File: src/rtl/answer_entry.sv
// Player answer producer: synchronizes and debounces the punch button, then packs punched digits.
// Optional undo digit (toggle 4'hF) is enabled by defining ANSWER_UNDO_EN.
module answer_entry #(
    parameter int unsigned DEB_CYCLES = 16,
    parameter int unsigned DIGITS     = 7
) (
    input  logic                             clock,
    input  logic                             rst,
    input  logic                             punch_raw,
    input  logic [3:0]                       toggle_raw,
    input  logic [3:0]                       level_num,
    input  logic                             arm,
    input  logic                             logout,
    input  logic                             answer_ack,
    output logic                             punch_pulse,
    output logic [3:0]                       seg_in_ans,
    output logic [4*DIGITS-1:0]              answer_word,
    output logic [$clog2(DIGITS+1)-1:0]      digit_count,
    output logic                             answer_valid,
    output logic                             busy
);
    localparam int unsigned CW = $clog2(DIGITS + 1);
    localparam logic [15:0] DEB_LAST = 16'(DEB_CYCLES - 1);

    typedef enum logic [1:0] {
        S_IDLE,
        S_CAPTURE,
        S_FULL
    } state_t;

    state_t              r_state, w_state_nxt;
    logic                r_p_s1, r_p_s2;
    logic [3:0]          r_t_s1, r_t_s2;
    logic [15:0]         r_deb_cnt;
    logic                r_stable;
    logic [CW-1:0]       r_n;
    logic [CW-1:0]       w_n_clamp, w_n_nxt, w_cnt_nxt, w_cnt_inc;
    logic [4*DIGITS-1:0] w_word_nxt;
    logic                w_valid_nxt;
    logic                w_deb_flip, w_rise, w_undo;

    assign w_deb_flip = (r_p_s2 != r_stable) && (r_deb_cnt == DEB_LAST);
    assign w_rise     = w_deb_flip && r_p_s2;
    assign w_cnt_inc  = CW'(digit_count + 1'b1);
    assign busy       = (r_state == S_CAPTURE);

`ifdef ANSWER_UNDO_EN
    assign w_undo = (seg_in_ans == 4'hF);
`else
    assign w_undo = 1'b0;
`endif

    always_comb begin
        w_n_clamp = CW'(level_num);
        if (level_num == 4'd0)
            w_n_clamp = CW'(1);
        else if (32'(level_num) > DIGITS)
            w_n_clamp = CW'(DIGITS);
    end

    // Synchronizers and debouncer; logout leaves the debouncer alone so a held button cannot re-pulse
    always_ff @(posedge clock) begin
        if (rst) begin
            r_p_s1      <= 1'b0;
            r_p_s2      <= 1'b0;
            r_t_s1      <= '0;
            r_t_s2      <= '0;
            r_deb_cnt   <= '0;
            r_stable    <= 1'b0;
            punch_pulse <= 1'b0;
            seg_in_ans  <= '0;
        end else begin
            r_p_s1 <= punch_raw;
            r_p_s2 <= r_p_s1;
            r_t_s1 <= toggle_raw;
            r_t_s2 <= r_t_s1;
            if (r_p_s2 == r_stable) begin
                r_deb_cnt <= '0;
            end else if (w_deb_flip) begin
                r_stable  <= r_p_s2;
                r_deb_cnt <= '0;
            end else begin
                r_deb_cnt <= r_deb_cnt + 16'd1;
            end
            if (logout) begin
                punch_pulse <= 1'b0;
                seg_in_ans  <= '0;
            end else begin
                punch_pulse <= w_rise;
                if (w_rise)
                    seg_in_ans <= r_t_s2;
            end
        end
    end

    always_comb begin
        w_state_nxt = r_state;
        w_word_nxt  = answer_word;
        w_cnt_nxt   = digit_count;
        w_valid_nxt = answer_valid;
        w_n_nxt     = r_n;
        if (logout) begin
            w_state_nxt = S_IDLE;
            w_word_nxt  = '0;
            w_cnt_nxt   = '0;
            w_valid_nxt = 1'b0;
        end else if (arm) begin
            w_state_nxt = S_CAPTURE;
            w_word_nxt  = '0;
            w_cnt_nxt   = '0;
            w_valid_nxt = 1'b0;
            w_n_nxt     = w_n_clamp;
        end else begin
            case (r_state)
                S_CAPTURE: begin
                    if (punch_pulse) begin
                        if (w_undo) begin
                            if (digit_count != '0) begin
                                w_cnt_nxt = CW'(digit_count - 1'b1);
                                for (int unsigned i = 0; i < DIGITS; i++)
                                    if (i == 32'(w_cnt_nxt))
                                        w_word_nxt[4*i +: 4] = 4'h0;
                            end
                        end else begin
                            for (int unsigned i = 0; i < DIGITS; i++)
                                if (i == 32'(digit_count))
                                    w_word_nxt[4*i +: 4] = seg_in_ans;
                            w_cnt_nxt = w_cnt_inc;
                            if (w_cnt_inc == r_n) begin
                                w_state_nxt = S_FULL;
                                w_valid_nxt = 1'b1;
                            end
                        end
                    end
                end
                S_FULL: begin
                    if (answer_ack) begin
                        w_state_nxt = S_IDLE;
                        w_valid_nxt = 1'b0;
                    end
                end
                default: ;
            endcase
        end
    end

    always_ff @(posedge clock) begin
        if (rst)
            r_state <= S_IDLE;
        else
            r_state <= w_state_nxt;
    end

    always_ff @(posedge clock) begin
        if (rst) begin
            answer_word  <= '0;
            digit_count  <= '0;
            answer_valid <= 1'b0;
            r_n          <= CW'(1);
        end else begin
            answer_word  <= w_word_nxt;
            digit_count  <= w_cnt_nxt;
            answer_valid <= w_valid_nxt;
            r_n          <= w_n_nxt;
        end
    end

endmodule

File: config.mk
export PLATFORM = ihp-sg13g2
export DESIGN_NAME = answer_entry
export DESIGN_NICKNAME = d
export VERILOG_FILES = /design/src/rtl/answer_entry.sv
export SDC_FILE = /design/constraint.sdc
export NUM_CORES = 1
export LEC_CHECK = 0
export BUFFER_PORTS_ARGS = -buffer_cell sg13g2_buf_4
export CORE_AREA = 20 20 118 121
export CTS_CLUSTER_SIZE = 7
export DETAILED_ROUTE_END_ITERATION = 12
export DIE_AREA = 0 0 138 141
export PLACE_DENSITY = 0.86
export SETUP_SLACK_MARGIN = 0.5
export SKIP_LAST_GASP = 1
export SLEW_MARGIN = 20
export SYNTH_ARGS = -nofsm -noshare
export SYNTH_HDL_FRONTEND = slang
export SYNTH_SLANG_ARGS = --single-unit
export TNS_END_PERCENT = 50
File: constraint.sdc
create_clock -name clock -period 2.21 [get_ports clock]
set_clock_uncertainty 0.15 [all_clocks]
set_input_delay 0.442 -clock clock [delete_from_list [all_inputs] [get_ports clock]]
set_output_delay 0.442 -clock clock [all_outputs]
set_load 0.01 [all_outputs]
File: ihp-sg13g2_excerpts/config.mk
# Excerpt of ihp-sg13g2/config.mk
# A value set with ?= is a default, which the design's own settings replace.
export DONT_USE_CELLS += \
sg13g2_lgcp_1 \
sg13g2_sighold \
sg13g2_slgcp_1 \
sg13g2_dfrbp_2
export CORE_MARGIN ?= 17.5
export PLACE_DENSITY ?= 0.65
export MIN_ROUTING_LAYER    ?= Metal2
export MAX_ROUTING_LAYER    ?= Metal5
File: ihp-sg13g2_excerpts/tech.lef
# Excerpt of ihp-sg13g2/lef/sg13g2_tech.lef
LAYER Metal1
  TYPE ROUTING ;
  DIRECTION HORIZONTAL ;
  PITCH 0.42 ;
  WIDTH 0.16 ;
END Metal1
LAYER Metal2
  TYPE ROUTING ;
  DIRECTION VERTICAL ;
  PITCH 0.48 ;
  WIDTH 0.20 ;
END Metal2
LAYER Metal3
  TYPE ROUTING ;
  DIRECTION HORIZONTAL ;
  PITCH 0.42 ;
  WIDTH 0.20 ;
END Metal3
LAYER Metal4
  TYPE ROUTING ;
  DIRECTION VERTICAL ;
  PITCH 0.48 ;
  WIDTH 0.20 ;
END Metal4
LAYER Metal5
  TYPE ROUTING ;
  DIRECTION HORIZONTAL ;
  PITCH 0.42 ;
  WIDTH 0.20 ;
END Metal5
# Excerpt of ihp-sg13g2/lef/sg13g2_stdcell.lef
SITE CoreSite
  CLASS CORE ;
  SIZE 0.48 BY 3.78 ;
END CoreSite
File: ihp-sg13g2_excerpts/setRC.tcl
# Excerpt of ihp-sg13g2/setRC.tcl
# kohm/um and pF/um, for estimates until the routed wires are extracted.
set_layer_rc -layer Metal2 -resistance 2.53519E-03 -capacitance 1.69121E-04
set_layer_rc -layer Metal3 -resistance 1.54329E-03 -capacitance 1.82832E-04
set_layer_rc -layer Metal4 -resistance 6.31424E-04 -capacitance 1.66454E-04
set_layer_rc -layer Metal5 -resistance 6.84051E-04 -capacitance 8.57431E-05
set_wire_rc -signal -resistance 2.07259E-03 -capacitance 1.73072E-04
set_wire_rc -clock -resistance 2.48603E-03 -capacitance 1.44812E-04
File: ihp-sg13g2_excerpts/cells.lib
/* Parts of the Liberty data used for synthesis and timing (excerpt, values as in the source). It
   holds, for a selection of cell families, the type with the most total area after synthesis of the
   first run. It also covers part of the worst setup path after synthesis of the first run. Some of
   that path's arcs have their delay table, in full. Where several tables fit an arc's edges, the
   slowest sets its delay; tables that set no delay on this path are left out. Further tables are
   examples, with their first few index points only. Everything else is left out. */
/* ihp-sg13g2/lib/sg13g2_stdcell_typ_1p20V_25C.lib */
library (sg13g2_stdcell_typ_1p20V_25C) {
  delay_model : table_lookup;
  capacitive_load_unit (1,pf);
  leakage_power_unit : "1pW";
  time_unit : "1ns";
  voltage_unit : "1V";
  nom_temperature : 25;
  nom_voltage : 1.2;
  operating_conditions (sg13g2_stdcell_typ_1p20V_25C) {
    process : 1;
    temperature : 25;
    voltage : 1.2;
  }
  lu_table_template (TIMING_DELAY_7x7ds1) {
    variable_1 : input_net_transition;
    variable_2 : total_output_net_capacitance;
  }
  power_lut_template (passive_POWER_7x1ds1) {
    variable_1 : input_transition_time;
  }
  cell (sg13g2_a21oi_1) {
    area : 9.072;
    cell_leakage_power : 114.477;
    pin (Y) {
      direction : "output";
      function : "!((A1*A2)+B1)";
      timing () {
        related_pin : "B1";
        timing_sense : negative_unate;
        timing_type : combinational;
        when : "(A1 * !A2)";
        cell_rise (TIMING_DELAY_7x7ds1) {
          index_1 ("0.0186, 0.0966, 0.174, 0.3294, 0.6408, 1.263, 2.5074");
          index_2 ("0.001, 0.0234, 0.039, 0.0648, 0.108, 0.18, 0.3");
          values ( \
            "0.0442518, 0.177882, 0.26846, 0.41776, 0.667508, 1.08338, 1.7764", \
            "0.0714742, 0.213119, 0.303945, 0.453705, 0.703854, 1.11994, 1.81422", \
            "0.0880628, 0.246723, 0.338496, 0.488213, 0.738568, 1.15557, 1.84807", \
            "0.110441, 0.306734, 0.407092, 0.56081, 0.811394, 1.22783, 1.92065", \
            "0.141166, 0.397947, 0.520893, 0.695059, 0.958079, 1.3774, 2.0701", \
            "0.181362, 0.523613, 0.681658, 0.900786, 1.2082, 1.66193, 2.36418", \
            "0.233712, 0.687653, 0.901985, 1.1898, 1.58521, 2.13159, 2.91669" \
          );
        }
      }
    }
    pin (A1) {
      direction : "input";
      capacitance : 0.00301392;
    }
    pin (A2) {
      direction : "input";
      capacitance : 0.00304949;
    }
    pin (B1) {
      direction : "input";
      capacitance : 0.00287829;
    }
  }
  cell (sg13g2_buf_1) {
    area : 7.2576;
    pin (X) {
      direction : "output";
      function : "A";
      timing () {
        related_pin : "A";
        timing_sense : positive_unate;
        timing_type : combinational;
        cell_fall (TIMING_DELAY_7x7ds1) {
          index_1 ("0.0186, 0.0966, 0.174, 0.3294, 0.6408, 1.263, 2.5074");
          index_2 ("0.001, 0.0234, 0.039, 0.0648, 0.108, 0.18, 0.3");
          values ( \
            "0.0526983, 0.107891, 0.142774, 0.200168, 0.296146, 0.455843, 0.722237", \
            "0.0854813, 0.142136, 0.177085, 0.234525, 0.330515, 0.491617, 0.756459", \
            "0.105421, 0.163464, 0.198522, 0.256115, 0.352066, 0.511884, 0.778005", \
            "0.132725, 0.194589, 0.229552, 0.287209, 0.383192, 0.54323, 0.809102", \
            "0.16867, 0.237272, 0.27227, 0.32979, 0.425438, 0.585066, 0.851331", \
            "0.212305, 0.292907, 0.329177, 0.387075, 0.482603, 0.641712, 0.908017", \
            "0.262584, 0.362418, 0.402889, 0.463657, 0.559591, 0.719389, 0.985341" \
          );
        }
      }
    }
    pin (A) {
      direction : "input";
      capacitance : 0.00226339;
    }
  }
  cell (sg13g2_dfrbpq_1) {
    area : 48.9888;
    cell_leakage_power : 510.516;
    pin (Q) {
      direction : "output";
      function : "IQ";
    }
    pin (CLK) {
      direction : "input";
      capacitance : 0.00276968;
      internal_power () {
        rise_power (passive_POWER_7x1ds1) {
          index_1 ("0.0186, 0.0966");
          values ( \
            "0.0110468, 0.0106605" \
          );
        }
      }
    }
    pin (D) {
      direction : "input";
      capacitance : 0.00141962;
    }
    pin (RESET_B) {
      direction : "input";
      capacitance : 0.00508666;
    }
    ff (IQ,IQN) {
      clear : "RESET_B'";
      clocked_on : "CLK";
      next_state : "D";
    }
  }
  cell (sg13g2_nand2b_1) {
    area : 9.072;
    cell_leakage_power : 128.618;
    pin (Y) {
      direction : "output";
      function : "!(!A_N*B)";
    }
    pin (A_N) {
      direction : "input";
      capacitance : 0.00224218;
    }
    pin (B) {
      direction : "input";
      capacitance : 0.00302537;
    }
  }
  cell (sg13g2_nor2b_1) {
    area : 9.072;
    cell_leakage_power : 130.258;
    pin (Y) {
      direction : "output";
      function : "!(A+!B_N)";
    }
    pin (A) {
      direction : "input";
      capacitance : 0.00292348;
    }
    pin (B_N) {
      direction : "input";
      capacitance : 0.00226593;
    }
  }
  cell (sg13g2_or2_1) {
    area : 9.072;
    pin (X) {
      direction : "output";
      function : "(A+B)";
      timing () {
        related_pin : "A";
        timing_sense : positive_unate;
        timing_type : combinational;
        cell_fall (TIMING_DELAY_7x7ds1) {
          index_1 ("0.0186, 0.0966, 0.174, 0.3294, 0.6408, 1.263, 2.5074");
          index_2 ("0.001, 0.0234, 0.039, 0.0648, 0.108, 0.18, 0.3");
          values ( \
            "0.0927283, 0.157376, 0.193404, 0.251186, 0.347438, 0.507274, 0.773598", \
            "0.122088, 0.187558, 0.223618, 0.281505, 0.377676, 0.537585, 0.803749", \
            "0.142595, 0.209748, 0.246085, 0.304107, 0.400403, 0.56034, 0.826462", \
            "0.172335, 0.242905, 0.279786, 0.338107, 0.434607, 0.594686, 0.861024", \
            "0.213307, 0.291009, 0.328787, 0.387454, 0.484162, 0.64445, 0.910705", \
            "0.26711, 0.357022, 0.396859, 0.456482, 0.553222, 0.713341, 0.979829", \
            "0.336375, 0.446058, 0.490839, 0.553883, 0.653295, 0.813734, 1.08136" \
          );
        }
      }
    }
    pin (A) {
      direction : "input";
      capacitance : 0.00246875;
    }
    pin (B) {
      direction : "input";
      capacitance : 0.00229712;
    }
  }
  cell (sg13g2_xnor2_1) {
    area : 14.5152;
    cell_leakage_power : 194.767;
    pin (Y) {
      direction : "output";
      function : "!(A^B)";
    }
    pin (A) {
      direction : "input";
      capacitance : 0.00562179;
    }
    pin (B) {
      direction : "input";
      capacitance : 0.00508831;
    }
  }
}
-- Word level (Yosys, flattened, before mapping)
Cells that the tools add are included.
- input port bits: 14
- output and inout bits: 38
- ROM bits: 0
- latch bits: 0
- memory bits (writable): 0
- memories kept: 0
- register bits after elaboration: 69
- logic and storage cells: 75
- divide/modulo/power cells: 0
- reductions and logical operators: 21
- eq/ne operators: 18
- magnitude comparators: 1
- shift operators: 0
- multiplexer cells: 11
- $add $sub $neg: 2
- multipliers: 0
- bitwise operators: 2
- operators with widths (kind ; number):
    $reduce_and 3->1 ; 7
    $add 16x1->16 const B ; 1
    $eq 16x4->1 const B ; 1
    $eq 3x3->1 const A ; 3
    $reduce_and 4->1 ; 2
    $eq 2x3->1 const A ; 2
    $mux 2 ; 3
    $mux 3 ; 2
    $ne 3x3->1 const B ; 2
    $reduce_and 2->1 ; 3
    $reduce_or 3->1 ; 2
    $gt 4x3->1 const B ; 1
    $logic_not 4->1 ; 1
    $mux 1 ; 4
    $ne 2x2->1 const B ; 2
    $pmux 2 s2 ; 1
    $add 3x1->3 const B ; 1
    $eq 1x3->1 const A ; 1
    $eq 3x3->1 ; 1
    $logic_not 3->1 ; 1
    $ne 3x2->1 const B ; 1
    $reduce_bool 3->1 ; 1
    $eq 2x1->1 const B ; 1
    $eq 2x2->1 const B ; 1
    other kinds (8) ; 10

-- Longest topological paths before layout
Gate-level depths: netlist of the first run.
- word-level depth: 6
- gate-level depth with buffers: 6
- mapped depth without buffers: 4

-- Worst setup path after synthesis of the first run
OpenSTA, ideal clock, no wires.
- path type: input -> register
- start point: input logout
- end point: register answer_word[10]
- arrival: 1042 ps
- slack: 891 ps
- library setup time: 126 ps
- stages on the path: 6
- path buffers: 3
- required time: 1934 ps
- cell sequence: or2_1 > buf_1 > or2_1 > buf_1 > buf_1 > a21oi_1
- cells in the longest elaborated chain, start to end: 1
- ends and longest elaborated chain (what ; line ; text):
    from (decl) ; 13 ; input logic logout,
    $reduce_or 3->1 (no line) ; - ;
    to (signal assigned) ; 161 ; answer_word <= w_word_nxt;
    to (decl) ; 17 ; output logic [4*DIGITS-1:0] answer_word,
No other way between the ends.
A chain may end at the register's enable or synchronous reset.

-- Worst setup path after layout of the first run
- start point: register r_deb_cnt[0]
- end point: register r_deb_cnt[8]
- cells in the longest elaborated chain, start to end: 3
- elaborated cells between the ends (all ways): 4
- classes of those cells: 1 x add/sub; 1 x eq/ne; 2 x reduce/logical
- ends and longest elaborated chain (what ; line ; text):
    from (decl) ; 34 ; logic [15:0] r_deb_cnt;
    from (signal assigned) ; 83 ; r_deb_cnt <= r_deb_cnt + 16'd1;
    branches (longest 3 deep; another with $add 16x1->16) ; - ;
Parallel ways; which one is timed is not known.

-- Cells and area after synthesis of the first run, for the excerpt's cell types
- cells by type (cell ; number ; area of all instances (um2)):
    dfrbpq_1 ; 68 ; 3331.2
    a21oi_1 ; 37 ; 335.7
    nand2b_1 ; 34 ; 308.4
    xnor2_1 ; 13 ; 188.7
    nor2b_1 ; 15 ; 136.1
    buf_1 ; 8 ; 58.1
    or2_1 ; 3 ; 27.2
    types not in the excerpt (25) ; 134 ; 1322.7
    total ; 312 ; 5708.1

-- Worst setup path after synthesis of the first run, arc by arc
OpenSTA, ideal clock, no wires.
- path type: input -> register
- arrival at the input port: 0.4420 ns
- arcs (cell ; timing arc ; edges ; slew at the input (ns) ; fanout ; load capacitance (pF) ; arc delay (ns) ; output arrival (ns)):
    or2_1 ; A to X ; fall to fall ; 0.0000 ; 1 ; 0.0022 ; 0.0893 ; 0.5313
    buf_1 ; A to X ; fall to fall ; 0.0255 ; 8 ; 0.0218 ; 0.1071 ; 0.6384
    or2_1 ; B to X ; fall to fall ; 0.0754 ; 1 ; 0.0022 ; 0.1129 ; 0.7512
    buf_1 ; A to X ; fall to fall ; 0.0268 ; 5 ; 0.0126 ; 0.0848 ; 0.8360
    buf_1 ; A to X ; fall to fall ; 0.0483 ; 10 ; 0.0286 ; 0.1326 ; 0.9686
    a21oi_1 ; B1 to Y ; fall to rise ; 0.0955 ; 1 ; 0.0014 ; 0.0737 ; 1.0423
- arrival: 1.0423 ns
- required time: 1.9338 ns
- slack: 0.8915 ns

==> metrics, run 1 <==
outcome=complete, but fails checks; failing checks=fanout limit; nets=466; relative slew slack=0.833; global-route wire length before repair=15300 um; Worst IR Drop VDD=3990 uV; Buffers & Inverters on Critical Path=1; Cell variety after synth=32; RSZ-0062 raised after global routing=false; Metal4 GRT Util=0; DRT Pass-1 Iters=5; Max Fclk=651 MHz; grt Metal2 use=0.200; #FFs+latches synth=68; Post-synth top cells=dfrbpq_1 (68), a21oi_1 (37), nand2_1 (35), nand2b_1 (34); clk buf depth=2; vias post-DR=roughly 2400; Synth Instances=~310; WL final=around 9600 um; GPL Wtd Cong=between 0.5 and 0.6; post-CTS sizing=0; Core ar.=approximately 9600 um2; Top FF cell, synth=dfrbpq_1; Hold Fails Final Rpt=0; TAP cells=0; Metal3 WL=3860 um; critical path depth=5; Cell Pwr Density=358 nW/um2; Metal4 wire length=between 100 and 150 um; Static Leak=185 nW; Fillers=395; Skew-Pair Late Insertion Delay=0.33 ns; Die X=138 um; multiplexer area fraction after synthesis=0; GR Util Metal3=0.0997; gr usage total=0.0714; max-fanout violation count=1; reg-to-reg slack, setup=between 0.6 and 0.7 ns; row cnt=26; CP arrival=1.59 ns; number of setup buffers added after CTS=0; Die ar.=19500 um2; sequential area share after synthesis=0.584; non-filler cells, final=462; hold-fix buffers at CTS=0; area of the mapped netlist=around 5700 um2; antenna-violating nets left=0; average size of a mapped cell=18.3 um2; hold path depth=1; Top Ports=52; antenna violations before repair=0; Final Slew Violations=0; Hold WC Path Type=flop to flop; share of layout cells above drive strength 1=0.190; post-DP HPWL=approximately 7400 um; XOR/XNOR Fraction of Synth Area=0.0483; CP Cell Sequence=nand4_1 -> or4_1 -> nand2_2 -> buf_1 -> nor2_2; GRT overflow=0; largest net degree at the start of global routing=17; slowest stage delay, CP=0.35 ns; fin crit share=0.696; required time of the critical path=about 2.3 ns; Placed Cells=433; total power=about 2.6 mW; simple-gate share of the synthesized area=0.262; Clk pin slew, worst setup/hold paths=0.03 ns; starting density of the core=0.596; TritonCTS buffer count=17; Compound-Gate Fraction of Synth Area=0.0763; Area Growth Syn to Fin=29.3%; CP delay by family, top=simple AND/OR/NAND/NOR gates; drt wl/cell=20.8 um; WL Metal2=5600 um; area share of the largest cell type after synthesis=0.584; YS warnings=1; final setup vio count=0; I/O Buffers=51; post-synth top area cell=dfrbpq_1; die span in y=141 um; worst-margin pin slew=about 0.42 ns; final setup TNS=0 ns; Worst path slowest cell=or4_1; largest family of logic cells by synthesized area=simple AND/OR/NAND/NOR gates; top-count cell post-synth=dfrbpq_1; H-tree levels=4; Worst Reg-to-Reg Cells=5; fin crit period=1.54 ns; Starting DRT DRC Count=about 150; # DRC=0; CTS tree=built; GR peak layer=Metal2; startpoint types=flop; drt via density=5.29; synth top area cells=dfrbpq_1 (58%), a21oi_1 (5.9%), nand2b_1 (5.4%); Max Cap Viol=0; # clock sinks=68; type of the worst setup path=flop to flop; Max FO, Critical Path=8; CP Capture Type=flop; vias in the first global route=2390; Antenna Cells=0; CTS root buffer=buf_4
worst reg2reg max path, delay by kind of cell, from the launching register on:
kind / cells / stage delay (ns)
flops: 1 / 0.25
simple gates: 4 / 0.79
buf+inv: 1 / 0.24
kinds of logic (layout without fill, tap and decap cells):
group | count (synthesis) | in the layout
other | 1 | 68
AND/OR/NAND/NOR | 158 | 158
XOR/XNOR | 19 | 19
AO/OA/AOI/OAI | 47 | 47
buffers and inverters | 19 | 102
flip-flops | 68 | 68
cell usage in the layout, fill, tap and decap left out, types with 13 or more instances in the layout:
master,synthesis,routed
buf_8,1,16
a21oi_1,37,37
nand2b_1,34,34
dfrbpq_1,68,68
inv_1,6,18
nor2_1,15,15
buf_4,2,52
nor2b_1,15,15
xnor2_1,13,13
tiehi,1,68
nand2_1,35,35
buf_1,8,16
final timing paths:
path / from / end
setup / recovery: r_deb_cnt[0] / r_deb_cnt[8]
hold / removal: r_t_s1[1] / r_t_s2[1]
setup reg to reg: r_deb_cnt[0] / r_deb_cnt[8]
hold reg to reg: r_t_s1[1] / r_t_s2[1]
layout make-up:
class                      count  area [um2]  share of cell area
sequential                    68        3330               0.451
multi-input combinational    224        2210               0.299
timing repair buffer          67         856               0.116
tie                           68         494              0.0669
clock buffer                  17         392              0.0531
clock inverter                12        65.3             0.00885
inverter                       6        32.7             0.00443
per-stage QoR:
stage | utilization | cell area (um2) | setup WS [ns] | hold WS, ns
finish | 0.771 | 7380 | 0.673 | 0.104
global route | 0.771 | 7380 | 0.569 | 0.0740
CTS | 0.771 | 7380 | 0.691 | 0.0975
detailed placement | 0.723 | 6920 | 0.695 | 0.0983
global placement | 0.723 | 6920 | 0.747 | 0.0982
floorplan | - | 6190 | 0.891 | 0.0964
report_power, final:
group	switching, mW	internal (mW)
combinational	0.0327	0.0235
clock	0.344	0.561
sequential	0.00453	1.67
state kept, by name, summed over array words and instances, names as in the netlist:
signal / count
r_t_s2: 4
r_p_s1: 1
r_t_s1: 4
digit_count: 3
answer_word: 28
punch_pulse: 1
r_n: 3
r_state: 2
r_stable: 1
r_p_s2: 1
r_deb_cnt: 16
seg_in_ans: 4
metal layers:
metal	part of all wire	vias up
Metal3	0.40	33
Metal5	0.00021	-
Metal4	0.015	2
Metal2	0.58	1081
Metal1	-	1327
(Power assumes the default switching activity.)
==> run 2, diff against run 1 <==
Settings changed: CORE_AREA 20 20 118 121 to 20 20 127 130, DIE_AREA 0 0 138 141 to 0 0 147 150, PLACE_DENSITY 0.86 to 0.77.
Clock period 2.21 ns to 1.4 ns, I/O delays scaled along.
==> metrics, run 2 (synthesized netlist as in run 1, its figures left out) <==
clk buf depth=2 (unchanged); nets=532 (+14%); Antenna Cells=0 (unchanged); max reg flops=28 (unchanged); Worst path slowest cell=or4_1; row cnt=28 (+7.7%); # DRC=0 (unchanged); max-fanout violation count=1 (unchanged); most frequent CP cell=or4_1; gr usage total=0.0776 (+0.00624); biggest registers after layout=answer_word: 28 flops, r_deb_cnt: 16 flops; largest net degree at the start of global routing=17 (unchanged); Most flops, register=answer_word; starting density of the core=0.506 (-0.0899); I/O Buffers=51 (unchanged); reg-to-reg slack, setup=0.14 ns (-0.53 ns); global-route wire length before repair=18500 um (+21%); commonest non-fill, non-tap cells in the layout=tiehi (68), buf_1 (50), buf_4 (49); Max Fclk=794 MHz (+22%); CP arrival=1.32 ns (-0.27 ns); drt via density=5.30 (+0.25%); Design Area, Final=8550 um2 (+16%); slowest stage delay, CP=0.25 ns (-0.10 ns); failing checks=fanout limit; Top Ports=52 (unchanged); Cell Pwr Density=492 nW/um2 (+38%); outcome=complete, but fails checks; min-delay src=level_num[1]; Max Cap Viol=0 (unchanged); die span in y=150 um (+6.4%); Max FO, Critical Path=5 (-3); Area Growth Syn to Fin=49.8%; Hold WC Path Type=primary input to flop; Die ar.=22100 um2 (+13%); vias in the first global route=2785 (+17%); reg2reg end=seg_in_ans[2]; commonest non-fill, non-tap cell in the layout=tiehi; CP Cell Sequence=or4_1 -> or4_1 -> buf_4 -> o21ai_1 -> a21oi_1; placed inst area=7070 um2 (+2.1%); # clock sinks=68 (unchanged); antenna-violating nets left=0 (unchanged); GRT overflow=0 (unchanged); worst-margin pin slew=0.272 ns (-0.145 ns); TAP cells=0 (unchanged); total power=4.21 mW (+59%); Starting DRT DRC Count=186 (+26%); final setup TNS=0 ns (unchanged); drt wl/cell=22.7 um (+9.2%); Worst IR Drop VDD=12600 uV (+220%); Worst Reg-to-Reg Cells=5 (unchanged); share of layout cells above drive strength 1=0.364 (+0.173); antenna violations before repair=0 (unchanged); r2r startpoint=r_deb_cnt[10]; final setup vio count=0 (unchanged); relative slew slack=0.891 (+0.0580); Static Leak=238 nW (+29%); WL final=12000 um (+25%); Hold EP=r_n[1]; Buffers & Inverters on Critical Path=1 (unchanged); required time of the critical path=1.46 ns (-0.81 ns); Hold Fails Final Rpt=0 (unchanged); CTS root buffer=buf_4; fin crit share=0.900 (+0.204); DRT Pass-1 Iters=4 (-1); GPL Wtd Cong=0.516 (-6.8%); post-DP HPWL=7660 um (+3.5%); Die X=147 um (+6.5%); CP delay by family, top=simple AND/OR/NAND/NOR gates; vias post-DR=2799 (+15%); hold path depth=3 (+2); fin crit period=1.26 ns (-0.278 ns); Skew-Pair Late Insertion Delay=0.33 ns (about the same); RSZ-0062 raised after global routing=true; Final Slew Violations=0 (unchanged); H-tree levels=4 (unchanged); Clk pin slew, worst setup/hold paths=0.03 ns (about the same); CTS tree=built; type of the worst setup path=flop to flop; TritonCTS buffer count=17 (unchanged); Core ar.=11300 um2 (+18%); startpoint types=flop; Fillers=460 (+16%); CP Capture Type=flop
==> run 2: cell count changes in the layout (fill, tap and decap cells not counted), moves of 4 or more <==
cell           change
a21oi_2           +19
nand2_2           +21
buf_8             +21
buf_1             +34
nor2_2             +6
nor4_1             -4
nor4_2             +4
dfrbpq_1          -22
dfrbpq_2          +22
a21oi_1           -19
nand2_1           -21
dlygate4sd3_1      +5
buf_2              +9
nor2_1             -6
==> run 2: worst max path at each step <==
stage / startpoint / end / slack [ns] / cells past startpoint
after global routing: r_deb_cnt[10] / seg_in_ans[1] / 0.08 / 5
after global placement: r_deb_cnt[1] / r_deb_cnt[14] / 0.1 / 6
after CTS: r_deb_cnt[10] / seg_in_ans[3] / 0.19 / 5
after detailed placement: r_deb_cnt[1] / r_deb_cnt[13] / 0.01 / 6
after floorplan: r_deb_cnt[13] / r_deb_cnt[12] / 0.22 / 6
final: r_deb_cnt[10] / seg_in_ans[2] / 0.14 / 5
==> run 2: cell type report <==
| type | instances | area (um2) | share of cell area |
|---|---|---|---|
| timing repair buffer | 133 | 1720 | 0.201 |
| clock inverter | 12 | 65.3 | 0.00764 |
| clock buffer | 17 | 392 | 0.0458 |
| multi-input combinational | 224 | 2480 | 0.290 |
| inverter | 6 | 32.7 | 0.00382 |
| tie | 68 | 494 | 0.0577 |
| sequential | 68 | 3370 | 0.394 |
==> run 2: worst reg2reg max path: stages (launching register included) <==
cell	delay, ns
dfrbpq_2	0.19
or4_1	0.24
or4_1	0.25
buf_4	0.11
o21ai_1	0.11
a21oi_1	0.09
==> run 2: per-layer routing <==
| metal | routed length, um | track usage |
|---|---|---|
| Metal2 | 6850 | 0.220 |
| Metal3 | 4550 | 0.105 |
| Metal4 | 506 | 0.00129 |
| Metal5 | 78 | 0 |
==> run 2: repair_timing <==
item	CTS	global route
pin swaps	48	30
hold buffers	5	0
setup buffers	44	8
resized for setup	68	27
hold endpoints to repair	5	0
setup endpoints to repair	93	93
==> run 2: power by group <==
group	internal [mW]	switching (mW)
Combinational	0.0521	0.0608
Clock	0.886	0.560
Sequential	2.65	0.00528
Total	3.58	0.626
==> run 2: stage by stage <==
stage	util	setup slack [ns]	instances	hold slack (ns)
floorplan	-	0.221	379	0.0964
global placement	0.627	0.0966	442	0.0975
detailed placement	0.627	0.0111	442	0.0978
CTS	0.740	0.194	520	0.0211
global route	0.758	0.0838	528	0.0124
finish	0.758	0.140	528	0.0383
==> run 3, diff against run 2 <==
Settings changed: CORE_AREA 20 20 127 130 to 20 20 118 121, DIE_AREA 0 0 147 150 to 0 0 138 141, PLACE_DENSITY 0.77 to not set, PLACE_DENSITY_LB_ADDON set to 0.15.
Clock period 1.4 ns to 1.55 ns, I/O delays scaled along.
==> metrics, run 3 (synthesized netlist as in run 1, its figures left out) <==
antenna-violating nets left=0 (unchanged); Design Area, Final=8720 um2 (+2.0%); die span in y=141 um (-6.0%); share of layout cells above drive strength 1=0.390 (+0.0266); Hold WC Path Type=primary input to flop; fin crit share=0.933 (+0.0329); biggest registers after layout=answer_word: 28 flops, r_deb_cnt: 16 flops; Min Hold Slack=0.0845 ns (+0.0463 ns); WL final=17100 um (+43%); Area Growth Syn to Fin=52.8%; required time of the critical path=1.61 ns (+0.15 ns); starting density of the core=0.596 (+0.0899); final setup TNS=0 ns (unchanged); vias in the first global route=2853 (+2.4%); Final Slew Violations=0 (unchanged); global-route wire length before repair=19900 um (+7.3%); commonest non-fill, non-tap cell in the layout=tiehi; antenna violations before repair=0 (unchanged); Max FO, Critical Path=5 (unchanged); Worst path slowest cell=or4_1; worst-margin pin slew=0.281 ns (+0.00828 ns); GPL Wtd Cong=0.532 (+3.2%); clk buf depth=2 (unchanged); Antenna Cells=0 (unchanged); type of the worst setup path=flop to flop; Worst Reg-to-Reg Cells=6 (+1); H-tree levels=4 (unchanged); Top Ports=52 (unchanged); worst slack at placement=0.187 ns (+0.176 ns); Most flops, register=answer_word; TAP cells=0 (unchanged); Die X=138 um (-6.1%); vias post-DR=3313 (+18%); failing checks=fanout limit; Skew-Pair Late Insertion Delay=0.34 ns (about the same); max-fanout violation count=1 (unchanged); placed inst area=7040 um2 (-0.39%); fin crit period=1.45 ns (+0.186 ns); hold path depth=3 (unchanged); Starting DRT DRC Count=340 (+83%); Cell Pwr Density=443 nW/um2 (-10%); final setup vio count=0 (unchanged); Die ar.=19500 um2 (-12%); GRT overflow=0 (unchanged); relative slew slack=0.888 (-0.00330); CP Capture Type=flop; CTS root buffer=buf_4; row cnt=26 (-7.1%); Hold Fails Final Rpt=0 (unchanged); fin util=0.911 (+0.153); nets=537 (+0.94%); setup ws final=0.105 ns (-0.0359 ns); drt wl/cell=32.0 um (+41%); Worst IR Drop VDD=3510 uV (-72%); TritonCTS buffer count=17 (unchanged); Core ar.=9580 um2 (-15%); outcome=complete, but fails checks; CP arrival=1.51 ns (+0.19 ns); Clk pin slew, worst setup/hold paths=0.04 ns (about the same); post-DP HPWL=7430 um (-3.1%); DRT Pass-1 Iters=5 (+1); Max Cap Viol=0 (unchanged); RSZ-0062 raised after global routing=true; Fillers=213 (-54%); Static Leak=146 nW (-39%); # DRC=0 (unchanged); gr usage total=0.0941 (+0.0165); startpoint types=flop; largest net degree at the start of global routing=17 (unchanged); # clock sinks=68 (unchanged); commonest non-fill, non-tap cells in the layout=tiehi (68), buf_4 (51), dfrbpq_1 (49); I/O Buffers=51 (unchanged); slowest stage delay, CP=0.25 ns (about the same); Max Fclk=692 MHz (-13%); max reg flops=28 (unchanged); CTS tree=built; drt via density=6.22 (+17%); CP Cell Sequence=nand4_1 -> buf_1 -> or4_1 -> buf_8 -> o21ai_1 -> a21oi_1
run 3: cell types whose count changed in the layout (fill, tap and decap cells not counted), moves of 2 or more:
cell,change
a21oi_1,-8
a21oi_2,+8
buf_2,+6
buf_1,-4
dfrbpq_1,+3
dfrbpq_2,-3
buf_16,+2
buf_4,+2
nand2b_1,-2
nand2b_2,+2
run 3: repair_timing:
action                     CTS  global route
gates resized for setup     89            29
hold buffers                 5             0
hold endpoints to repair     5             0
setup endpoints to repair   93            93
setup buffers               43            18
pin swaps                   53            33
run 3: critical path, delay by kind of cell, from the launching register on:
kind | cells | cell delay [ns]
simple gates | 2 | 0.45
compound gates | 2 | 0.29
buf+inv | 2 | 0.24
flops | 1 | 0.19
run 3: metrics by stage:
step / power (mW) / std cells
floorplan: 2.48 / 379
global placement: 2.49 / 438
detailed placement: 2.50 / 438
CTS: 3.80 / 515
global route: 3.94 / 533
finish: 3.87 / 533
run 3: report_power, final:
part / switching [mW] / internal [mW]
sequential: 0.00655 / 2.39
combinational: 0.0682 / 0.0448
clock: 0.557 / 0.802
total: 0.632 / 3.24
run 3: final timing paths:
path | start | endpoint | slack [ns]
setup / recovery | r_deb_cnt[3] | seg_in_ans[3] | 0.10
hold / removal | arm | r_state[0] | 0.08
setup reg to reg | r_deb_cnt[3] | seg_in_ans[3] | 0.10
hold reg to reg | r_t_s1[1] | r_t_s2[1] | 0.11
run 3: area by class of cell:
type	instances	area, um2	share of cell area
multi-input cells	224	2530	0.291
flip-flops and latches	68	3370	0.386
clock inverters	12	65.3	0.00749
tie cells	68	494	0.0566
inverters	6	32.7	0.00374
clock buffers	17	392	0.0449
repair buffers	138	1840	0.211
run 3: per-layer routing:
| layer | track usage | wire length [um] | vias up |
|---|---|---|---|
| Metal3 | 0.115 | 5570 | 299 |
| Metal5 | 0 | 43 | - |
| Metal2 | 0.285 | 9140 | 1538 |
| Metal4 | 0.000738 | 2320 | 8 |
| Metal1 | - | - | 1468 |
